File: config.mk
export PLATFORM = ihp-sg13g2
export DESIGN_NAME = wb_arbiter
export DESIGN_NICKNAME = d
export VERILOG_FILES = /design/src/rtl/wb_arbiter.sv
export SDC_FILE = /design/constraint.sdc
export NUM_CORES = 1
export LEC_CHECK = 0
export ABC_AREA = 1
export BUFFER_PORTS_ARGS = -buffer_cell sg13g2_buf_4
export CAP_MARGIN = 10
export CORE_MARGIN = 30
export CORE_UTILIZATION = 55
export CTS_CLUSTER_SIZE = 4
export DETAILED_ROUTE_END_ITERATION = 12
export PLACE_DENSITY = 0.81
export SLEW_MARGIN = 25
export SYNTH_ARGS = -nofsm -noshare
export SYNTH_HDL_FRONTEND = slang
export SYNTH_SLANG_ARGS = --single-unit
File: constraint.sdc
create_clock -name clk -period 1.7 [get_ports clk]
set_input_delay 0.17 -clock clk [delete_from_list [all_inputs] [get_ports clk]]
set_output_delay 0.17 -clock clk [all_outputs]
set_load 0.01 [all_outputs]
File: src/rtl/wb_arbiter.sv
// Purpose: round-robin writeback arbiter feeding one registered CDB beat per cycle from NREQ one-entry slots.
// Latency: 2 cycles uncontended (handshake -> slot -> CDB register); a valid slot is granted within NREQ cycles.
// Backpressure: req_ready[i] drops while slot i is full and not granted this cycle, during rob_flush and during reset.
//
// Ports:
//   clk, rst                    clock and asynchronous active-low reset
//   req_valid/req_ready         per-requester handshake
//   req_robid/req_rd/req_result/req_error  per-requester payload, packed with requester i in slice i
//   rob_flush                   drops every buffered entry and the next CDB beat, resets the pointer
//   wb_valid, wb_error, wb_robid, wb_rd, wb_result, wb_src  registered CDB beat
module wb_arbiter #(
  parameter int NREQ = 4,
  parameter int IDXW = 2
) (
  input  logic              clk,
  input  logic              rst,
  input  logic [NREQ-1:0]   req_valid,
  output logic [NREQ-1:0]   req_ready,
  input  logic [NREQ*8-1:0] req_robid,
  input  logic [NREQ*6-1:0] req_rd,
  input  logic [NREQ*32-1:0] req_result,
  input  logic [NREQ-1:0]   req_error,
  input  logic              rob_flush,
  output logic              wb_valid,
  output logic              wb_error,
  output logic [7:0]        wb_robid,
  output logic [5:0]        wb_rd,
  output logic [31:0]       wb_result,
  output logic [IDXW-1:0]   wb_src
);

  typedef struct packed {
    logic        error;
    logic [7:0]  robid;
    logic [5:0]  rd;
    logic [31:0] result;
  } wb_dat_t;

  logic [NREQ-1:0] slot_vld;
  wb_dat_t         slot_dat [NREQ];
  logic [IDXW-1:0] rr_ptr;
  logic [NREQ-1:0] grant;
  logic            grant_any;
  logic [IDXW-1:0] grant_idx;
  logic [IDXW-1:0] cand;
  logic [NREQ-1:0] hs;

  // (base + off) mod NREQ, valid for off < NREQ; NREQ need not be a power of two.
  function automatic logic [IDXW-1:0] wrap_idx(input logic [IDXW-1:0] base, input int unsigned off);
    int unsigned sum;
    sum = 32'(base) + off;
    if (sum >= NREQ) sum = sum - NREQ;
    return sum[IDXW-1:0];
  endfunction

  // Search starts at rr_ptr so the most recently served requester goes last.
  always_comb begin
    grant_any = 1'b0;
    grant_idx = '0;
    cand      = '0;
    for (int unsigned k = 0; k < NREQ; k++) begin
      cand = wrap_idx(rr_ptr, k);
      if (!grant_any && slot_vld[cand]) begin
        grant_any = 1'b1;
        grant_idx = cand;
      end
    end
    if (rob_flush) begin
      grant_any = 1'b0;
      grant_idx = '0;
    end
    grant            = '0;
    grant[grant_idx] = grant_any;
  end

  // A slot being granted this cycle can take a new entry on the same edge,
  // which is what lets a lone requester stream at full rate.
  assign req_ready = rst ? ({NREQ{~rob_flush}} & (~slot_vld | grant)) : '0;
  assign hs        = req_valid & req_ready;

  always_ff @(posedge clk or negedge rst) begin
    if (!rst) begin
      slot_vld  <= '0;
      rr_ptr    <= '0;
      wb_valid  <= 1'b0;
      wb_error  <= 1'b0;
      wb_robid  <= '0;
      wb_rd     <= '0;
      wb_result <= '0;
      wb_src    <= '0;
    end else if (rob_flush) begin
      slot_vld <= '0;
      rr_ptr   <= '0;
      wb_valid <= 1'b0;
    end else begin
      slot_vld <= (slot_vld & ~grant) | hs;
      wb_valid <= grant_any;
      if (grant_any) begin
        rr_ptr <= (grant_idx == IDXW'(NREQ - 1)) ? '0 : grant_idx + 1'b1;
        wb_src <= grant_idx;
        {wb_error, wb_robid, wb_rd, wb_result} <= slot_dat[grant_idx];
      end
    end
  end

  // Payload needs no reset: it is only observed through slot_vld.
  always_ff @(posedge clk) begin
    for (int i = 0; i < NREQ; i++) begin
      if (hs[i]) begin
        slot_dat[i] <= {req_error[i], req_robid[8*i +: 8], req_rd[6*i +: 6], req_result[32*i +: 32]};
      end
    end
  end

endmodule

==> flow_summary.ini, run 1 <==
[route]
dr_wl_metal3_um = 37100
wl_metal2_um = 46800
routed_wl_um = 109000
dr.pass1.iters = 5
vias = 17200
antenna_left = 0
route.metal4.wl_um = 24500
routed_via_density = 7.49
drt_iter0_drc = 2784
drcViolationCount = 0
wl_per_cell_um = 47.6

[grt]
grt_pass1_wl_um = 120000
grt_max_degree = 17
overflow = 0
use_metal4_pct = 3.89
antenna_found_initial = 0
metal2_usage_pct = 43.0
grt_most_used_layer = Metal2
gr-usage-metal3_pct = 21.0
grt_pass1_vias = 14300
grt_usage_pct = 16.3

[run_status]
outcome = finished, violations left
violations = fanout limit, setup timing

[sta]
max_freq_mhz = 421
fanout_violations = 1
final_hold_viol_count = 0
setup_viol = 243
tightest_slew_ns = 0.324
finalCritPeriodShare_pct = 140
setup_tns_ns = -115.24
rsz0062_at_grt = true
layout_min_cycle_time_ns = 2.37
skew_ns = 0.00990
fin_ws_ns = -0.673
relSlewSlack_pct = 87.1
report.final.slew_viol_count = 0

[yosys]
yosysWarnings = 1
syn-cell-area_um2 = 21800
ys_types = 24
ys_top_cells_by_area = dfrbpq_1, nand2_1, nand4_1
yosysTopAreaCell = dfrbpq_1
synth_top_cell_area_share_pct = 54.9
synth_sequential_area_ratio_pct = 54.9
synthCells = 1408
syn_avg_cell_area_um2 = 15.5
ys_ff_latch = 244

[die]
initial_utilization_pct = 55.8
ioPinCount = 249
rows = 52
die-width_um = 259
die_area_um2 = 67100
taps = 0
die_h_um = 259
coreArea_um2 = 39100

[final_layout]
syn_to_final_growth_pct = 75.3
drive_gt1_share_pct = 34.0
fin_nets = 2486
diodes = 0

[power_and_ir_drop]
power_leakage_nw = 654
p_per_area_nw_per_um2 = 699
finalPower_mw = 26.7
ir_drop_mv = 15.6

[clock_network]
ctsHtreeMaxLevel = 4
cts_sinks = 244
clkLatencyLatePin_ns = 0.40
cts_buffer_depth = 3
cts_root_buf = buf_8
numCtsBuffers = 78
clk_pin_slew_ns = 0.02
cts_tree = built

[worst_setup_path]
start_kind = register
critPathArrivalTime_ns = 2.62
worstPathMaxFanout = 7
cp-startpoint = rr_ptr[0]$_DFFE_PN0P_
critical_path_class = register to register
cp-end-kind = register
crit_required_ns = 1.95
r2r_start = rr_ptr[0]$_DFFE_PN0P_

[placed_design]
port_buffers = 248
dpl.hpwl_um = 48200
gp_congestion = 0.564

[hold_path]
min_path_type = primary input to register
hp-start = req_valid[0]

[job]
max_cap_viol_count = 0
## cells in the final DEF, fill, tap and decap left out
cell,count
tiehi,188
nor2_1,96
buf_4,268
buf_1,132
a21o_1,2
nor3_1,1
a21oi_1,47
inv_4,1
nor2b_1,44
buf_2,44
nand2_1,264
dfrbpq_2,3
dlygate4sd3_1,190
o21ai_1,3
and2_1,2
nand2_2,239
nand4_1,189
xor2_1,1
xnor2_1,1
buf_16,112
inv_1,10
dfrbpq_1,241
buf_8,80
and2_2,2
nand3_1,101
a22oi_1,1
nor2b_2,4
nor2_2,19
a21oi_2,4
inv_2,3
## worst max-delay path, stage by stage (launching register included)
cell and delay [ns]:
dfrbpq_2 0.25, inv_4 0.08, nand2_2 0.07, nand2_2 0.10, inv_1 0.10, nand2_1 0.10, nor2_1 0.11, nand2_1 0.11
nand3_1 0.08, nand2_2 0.09, o21ai_1 0.19, buf_1 0.12, buf_1 0.08, buf_1 0.08, nand3_1 0.16, buf_2 0.14
buf_8 0.09, buf_8 0.09, nand2_1 0.07, nand2_1 0.10
## cells by family (layout without fill, tap and decap cells)
logic type / after synthesis / in the layout / synth area share [%]
AOI/OAI and AO/OA: 57 / 57 / 2.41
other: 1 / 188 / 0.0333
DFF: 244 / 244 / 54.9
xor gates and xnor gates: 2 / 2 / 0.133
buffers and inverters: 143 / 840 / 5.94
and+or+nand+nor: 961 / 961 / 36.6
## cells in the mapped netlist (all sizes together)
cell	count
a21o	2
nor3	1
nor2	115
nor2b	48
nand4	189
inv	14
nand2	503
a21oi	51
buf	129
xor2	1
and2	4
nand3	101
a22oi	1
o21ai	3
xnor2	1
dfrbpq	244
tiehi	1
## layout make-up
class | instances | area, um2
clock buffers | 81 | 3650
flip-flops and latches | 244 | 12000
inverters | 14 | 87.1
fillers | 341 | 862
multi-input cells | 1020 | 9470
tie cells | 188 | 1360
repair buffers | 745 | 11700
## routing by layer
| metal | up-vias | share of wire, % |
|---|---|---|
| Metal1 | 6493 | - |
| Metal2 | 8125 | 43 |
| Metal3 | 2424 | 34 |
| Metal4 | 124 | 22 |
| Metal5 | - | 0.65 |
## through the flow
| stage | setup WS (ns) | util (%) | area, um2 | hold slack [ns] | instances |
|---|---|---|---|---|---|
| 6_report | -0.673 | 97.8 | 38200 | 0.0721 | 2292 |
| 5_1_grt | -0.698 | 97.8 | 38200 | 0.0362 | 2292 |
| 4_1_cts | -0.224 | 89.7 | 35100 | 0.0265 | 2236 |
| 3_5_place_dp | -0.179 | 71.0 | 27700 | 0.278 | 1937 |
| 3_3_place_gp | -0.0942 | 71.0 | 27700 | 0.275 | 1937 |
| 2_1_floorplan | 0.182 | - | 23100 | 0.265 | 1595 |
## flip-flops by register name, indices dropped and copies added (netlist names)
register,cells
slot_vld,4
rr_ptr,2
wb_error,1
slot_dat,188
wb_valid,1
wb_rd,6
wb_src,2
wb_robid,8
wb_result,32
## path summary, 6_finish.rpt
check | cells after the start | endpoint | slack (ns)
min in group asynchronous | 2 | slot_vld[2]$_DFF_PN0_ | 0.20
hold / removal | 3 | slot_dat[0][6]$_DFFE_PP_ | 0.07
hold reg to reg | 2 | slot_dat[2][28]$_DFFE_PP_ | 0.30
max in group asynchronous | 4 | wb_robid[2]$_DFFE_PN0P_ | 0.78
setup / recovery | 19 | slot_dat[3][38]$_DFFE_PP_ | -0.67
setup reg to reg | 19 | slot_dat[3][38]$_DFFE_PP_ | -0.67
## report_power, final
part	internal (mW)	switching [mW]
sequential	9.72	0.884
clock	6.86	2.86
combinational	2.89	3.50
## timing repair
| action | in CTS | in global routing |
|---|---|---|
| hold buffers | 190 | 0 |
| resized for setup | 77 | 435 |
| pin swaps | 22 | 42 |
| endpoints found under the setup margin | 218 | 247 |
| setup buffers | 31 | 67 |
| hold endpoints to repair | 190 | 0 |
Power figures use the tool's default switching activity.
==> run 2, diff against run 1 <==
- CORE_ASPECT_RATIO: not set -> 0.7
- GPL_ROUTABILITY_DRIVEN: not set -> 0
==> run 2 against run 1 <==
The run still ends with fanout limit, setup timing unresolved. Sequential power about the same. Highest routed layer unchanged. Non-clock buffer count down 14. Die area up 0.57%. Largest cell class unchanged. Fmax about the same. Combinational power up 13%. Critical path type unchanged. Clock skew down 0.00094 ns. First-iteration DRC count up 0.75%. Register-to-register slack about the same. Wire length up 4.0%.
==> flow_summary.ini, run 2 (synthesis gave the netlist of run 1 again) <==
[grt]
grt_pass1_wl_um = 134000
grt_usage_pct = 17.8
overflow = 0
grt_max_degree = 17
grt_pass1_vias = 15500
antenna_found_initial = 0

[worst_setup_path]
start_kind = register
r2r_start = rr_ptr[0]$_DFFE_PN0P_
worstPathMaxFanout = 6
critPathArrivalTime_ns = 2.64
crit_required_ns = 1.97
ff2ff_setup_slack_ns = -0.67
cp-startpoint = rr_ptr[0]$_DFFE_PN0P_
cp-end-kind = register
critical_path_class = register to register

[sta]
relSlewSlack_pct = 88.0
fin_ws_ns = -0.675
rsz0062_at_grt = true
max_freq_mhz = 421
setup_viol = 248
skew_ns = 0.00896
tightest_slew_ns = 0.300
report.final.slew_viol_count = 0
finalCritPeriodShare_pct = 140
layout_min_cycle_time_ns = 2.37
hold_slack_ns = 0.0463
final_hold_viol_count = 0
fanout_violations = 1

[final_layout]
syn_to_final_growth_pct = 72.5
largest_register_ffs = 188
final_cell_mix = nand2_1, buf_4, dfrbpq_1, dlygate4sd3_1, nand4_1
final_common_cell = nand2_1
reg_top3 = slot_dat x188, wb_result x32, wb_robid x8
fillerInstances = 383
diodes = 0
seqCellArea_um2 = 12000
fin_nets = 2472
largest_register = slot_dat
drive_gt1_share_pct = 31.3
multi_input_area_um2 = 9250

[die]
die_h_um = 227
ioPinCount = 249
die-width_um = 298
coreArea_um2 = 38600
taps = 0
rows = 43
die_area_um2 = 67500
initial_utilization_pct = 56.4

[run_status]
outcome = finished, violations left
violations = fanout limit, setup timing

[route]
routed_via_density = 7.73
wl_metal2_um = 45800
antenna_left = 0
wl_per_cell_um = 49.8
drt_iter0_drc = 2805
dr.pass1.iters = 6
dr_wl_metal3_um = 41500
vias = 17600
drcViolationCount = 0
routed_wl_um = 114000
route.metal4.wl_um = 24400

[job]
max_cap_viol_count = 0

[clock_network]
cts_sinks = 244
numCtsBuffers = 78
cts_root_buf = buf_8
clkLatencyLatePin_ns = 0.39
ctsHtreeMaxLevel = 4
clk_pin_slew_ns = 0.02
cts_buffer_depth = 3
cts_tree = built

[power_and_ir_drop]
ir_drop_mv = 16.1
power_leakage_nw = 640
finalPower_mw = 27.6
p_per_area_nw_per_um2 = 733

[placed_design]
preCtsSetupSlack_ns = -0.241
port_buffers = 248
dpl.hpwl_um = 49900

[hold_path]
min_path_type = primary input to async pin
-- run 2: power by group --
part	switching, mW	total, mW	internal [mW]
Clock	2.89	9.75	6.86
Sequential	0.885	10.6	9.72
Combinational	3.85	7.21	3.35
Total	7.63	27.6	19.9
-- run 2: per-stage QoR --
| step | cells | area (um2) | setup TNS, ns | utilization [%] |
|---|---|---|---|---|
| global route | 2278 | 37600 | -146.81 | 97.3 |
| finish | 2278 | 37600 | -126.93 | 97.3 |
| global placement | 1940 | 27800 | -3.97 | 72.1 |
| detailed placement | 1941 | 27900 | -18.92 | 72.1 |
| CTS | 2252 | 36200 | -19.86 | 93.6 |
| floorplan | 1595 | 23100 | 0 | - |
-- run 2: path summary, 6_finish.rpt --
kind,end,cells past startpoint
hold reg to reg,slot_dat[3][27]$_DFFE_PP_,2
setup / recovery,wb_result[15]$_DFFE_PN0P_,19
min in group clk,slot_dat[1][5]$_DFFE_PP_,3
max in group asynchronous,wb_robid[1]$_DFFE_PN0P_,4
hold / removal,wb_result[7]$_DFFE_PN0P_,1
setup reg to reg,wb_result[15]$_DFFE_PN0P_,19
-- run 2: timing repair --
action | CTS | global route
endpoints found under the setup margin | 243 | 248
setup buffers | 43 | 31
hold endpoints to repair | 190 | 0
pin swaps | 22 | 49
hold buffers | 190 | 0
gates resized for setup | 202 | 195
-- run 2: worst max-delay path, stage by stage, from the launching register on --
cell      delay [ns]
dfrbpq_2        0.25
inv_4           0.07
nand2_1         0.08
nand2_2         0.12
inv_1           0.11
nand2_1         0.10
nor2_1          0.13
nand2_1         0.09
nand3_1         0.07
nand2_2         0.14
buf_1           0.13
buf_1           0.09
inv_2           0.05
nor2_2          0.07
buf_8           0.11
buf_16          0.09
nand2_2         0.05
nand3_1         0.24
nor2b_1         0.18
nor2_2          0.09
-- run 2: layout make-up --
type	count	share of cell area [%]
clock buffer	81	9.72
timing repair buffer	731	30.0
tie	188	3.63
inverter	14	0.232
multi-input combinational	1020	24.6
sequential	244	31.8
-- run 2: metal layers --
layer / up-vias / track usage [%] / share of wire [%]
Metal1: 6468 / - / -
Metal2: 8256 / 44.3 / 40
Metal3: 2627 / 25.5 / 37
Metal4: 247 / 3.55 / 22
Metal5: - / 0.116 / 1.5
==> run 3, diff against run 2 <==
- BUFFER_PORTS_ARGS: -buffer_cell sg13g2_buf_4 -> not set
- DONT_BUFFER_PORTS: not set -> 1
- PLACE_DENSITY: 0.81 -> 0.74
==> run 3 against run 2 <==
Setup slack improved by 0.11 ns. Utilization fell by 10 points. First-iteration DRC count fell by 44%. The flow still finishes with violations (fanout limit, setup timing). Count of clock-buffer cells in the layout did not move. Largest cell class unchanged. Clock power fell by 3.5%. Wire length fell by 24%. Cell count fell by 9.4%. Largest power group unchanged.
==> flow_summary.ini, run 3 (synthesis gave the netlist of run 1 again) <==
[run_status]
outcome = finished, violations left
violations = fanout limit, setup timing

[hold_path]
min_path_type = primary input to register

[die]
rows = 43
taps = 0
initial_utilization_pct = 56.4
die_h_um = 227
ioPinCount = 249
die_area_um2 = 67500
die-width_um = 298
coreArea_um2 = 38600

[grt]
grt_max_degree = 48
antenna_found_initial = 0
overflow = 0
grt_usage_pct = 13.7
grt_pass1_vias = 12900
grt_pass1_wl_um = 104000

[route]
top_layer_used = Metal5
dr_wl_metal3_um = 35400
dr.pass1.iters = 7
routed_via_density = 7.00
wl_metal2_um = 38300
drcViolationCount = 0
wl_per_cell_um = 41.7
vias = 14400
routed_wl_um = 86000
drt_iter0_drc = 1581
route.metal4.wl_um = 12000
antenna_left = 0

[final_layout]
utilization_pct = 86.9
final_common_cell = nand2_1
syn_to_final_growth_pct = 54.0
drive_gt1_share_pct = 18.5
reg_top3 = slot_dat x188, wb_result x32, wb_robid x8
final_cell_mix = nand2_1, dfrbpq_1, dlygate4sd3_1, nand4_1, tiehi
seqCellArea_um2 = 12000
fillerInstances = 1067
diodes = 0
largest_register_ffs = 188
largest_register = slot_dat
final_area_um2 = 33500
multi_input_area_um2 = 8960
fin_nets = 2257

[job]
max_cap_viol_count = 0

[power_and_ir_drop]
power_switching_mw = 6.18
ir_drop_mv = 13.6
power_leakage_nw = 719
swShare_pct = 24.7
pwr-share-comb_pct = 19.6
intPower_mw = 18.8
p_per_area_nw_per_um2 = 745
seqPwrFrac_pct = 42.7
p_clk_share_pct = 37.6

[clock_network]
clk_pin_slew_ns = 0.02
cts_tree = built
cts_root_buf = buf_8
clkLatencyLatePin_ns = 0.40
cts_sinks = 244
cts_buffer_depth = 3
ctsHtreeMaxLevel = 4
numCtsBuffers = 78

[worst_setup_path]
critical_path_class = register to register
path_buf_inv = 9
crit_path_end = slot_dat[3][12]$_DFFE_PP_
cp-startpoint = rr_ptr[0]$_DFFE_PN0P_
cpLargestDelayFamily = buffers and inverters
r2r_cells = 20
ff2ff_setup_slack_ns = -0.56
start_kind = register
worstReg2RegEnd = slot_dat[3][12]$_DFFE_PP_
crit_chain = buf_8, nand2_2, nand2_2, buf_1, nand2_1, nand3_1, nor2_2, nor2_2, nand2_2, buf_2, buf_1, o21ai_1, buf_2, buf_8, nand3_1, buf_8, buf_1, buf_4, nand2_1, nand2_1
critPathArrivalTime_ns = 2.53
crit_required_ns = 1.97
worstPathMaxFanout = 8
cp-end-kind = register
crit_cells = 20
cp_slowest_cell = dfrbpq_2
r2r_start = rr_ptr[0]$_DFFE_PN0P_
slowest_delay_ns = 0.26

[sta]
setup_tns_ns = -100.05
report.final.slew_viol_count = 0
relSlewSlack_pct = 83.0
final_hold_viol_count = 0
max_freq_mhz = 442
fin_ws_ns = -0.563
finalCritPeriodShare_pct = 133
setup_viol = 244
tightest_slew_ns = 0.426
layout_min_cycle_time_ns = 2.26
fanout_violations = 1
skew_ns = 0.0175
rsz0062_at_grt = true

[placed_design]
dpl.hpwl_um = 45100
preCtsSetupSlack_ns = -0.244
dpl_cell_area_um2 = 24200
port_buffers = 0
run 3: power by group through the flow:
stage	sequential, mW	combinational (mW)	clock [mW]
2_1_floorplan	10.2	1.97	0
3_3_place_gp	10.6	2.97	0
3_5_place_dp	10.6	3.06	0
4_1_cts	10.6	3.78	9.23
5_1_grt	10.8	5.15	9.60
6_report	10.7	4.91	9.41
run 3: per-stage QoR:
step,std cells,power (mW),hold slack [ns]
6_report,2063,25.0,0.117
5_1_grt,2063,25.5,0.0590
4_1_cts,1991,23.6,0.0386
3_5_place_dp,1661,13.6,0.242
3_3_place_gp,1661,13.5,0.237
2_1_floorplan,1595,12.2,0.265
run 3: how the worst min path moves through the flow:
stage / startpoint / end / slack, ns / cells after the start
5_1_grt: rob_flush / slot_dat[3][23]$_DFFE_PP_ / 0.06 / 3
3_3_place_gp: rob_flush / slot_vld[3]$_DFF_PN0_ / 0.24 / 1
4_1_cts: rob_flush / slot_dat[3][23]$_DFFE_PP_ / 0.04 / 3
3_5_place_dp: rob_flush / slot_vld[2]$_DFF_PN0_ / 0.24 / 1
6_report: rob_flush / slot_dat[3][23]$_DFFE_PP_ / 0.12 / 3
2_1_floorplan: slot_dat[2][19]$_DFFE_PP_ / slot_dat[2][19]$_DFFE_PP_ / 0.26 / 2
run 3: cell type report:
class | instances | area share (%)
Timing Repair Buffer | 516 | 22.4
Sequential cell | 244 | 35.6
Clock buffer | 81 | 10.9
Tie cell | 188 | 4.07
Multi-Input combinational cell | 1020 | 26.7
Inverter | 14 | 0.249
run 3: per-layer routing:
layer | GRT usage (%) | vias to the layer above
Metal4 | 1.47 | 59
Metal5 | 0 | -
Metal2 | 33.2 | 6868
Metal3 | 21.5 | 1464
Metal1 | - | 6056
run 3: worst register-to-register path: cells and delay by family, from the launching register on:
kind | cells | stage delay [ns]
AO/OA/AOI/OAI | 1 | 0.13
buffers and inverters | 9 | 0.93
flip-flops | 1 | 0.26
AND/OR/NAND/NOR | 10 | 0.82
run 3: timing repair:
item	4_1_cts	5_1_grt
gates resized for setup	75	198
hold endpoints to repair	196	0
setup buffers	55	42
hold buffers	202	0
endpoints found under the setup margin	237	247
pin swaps	17	45
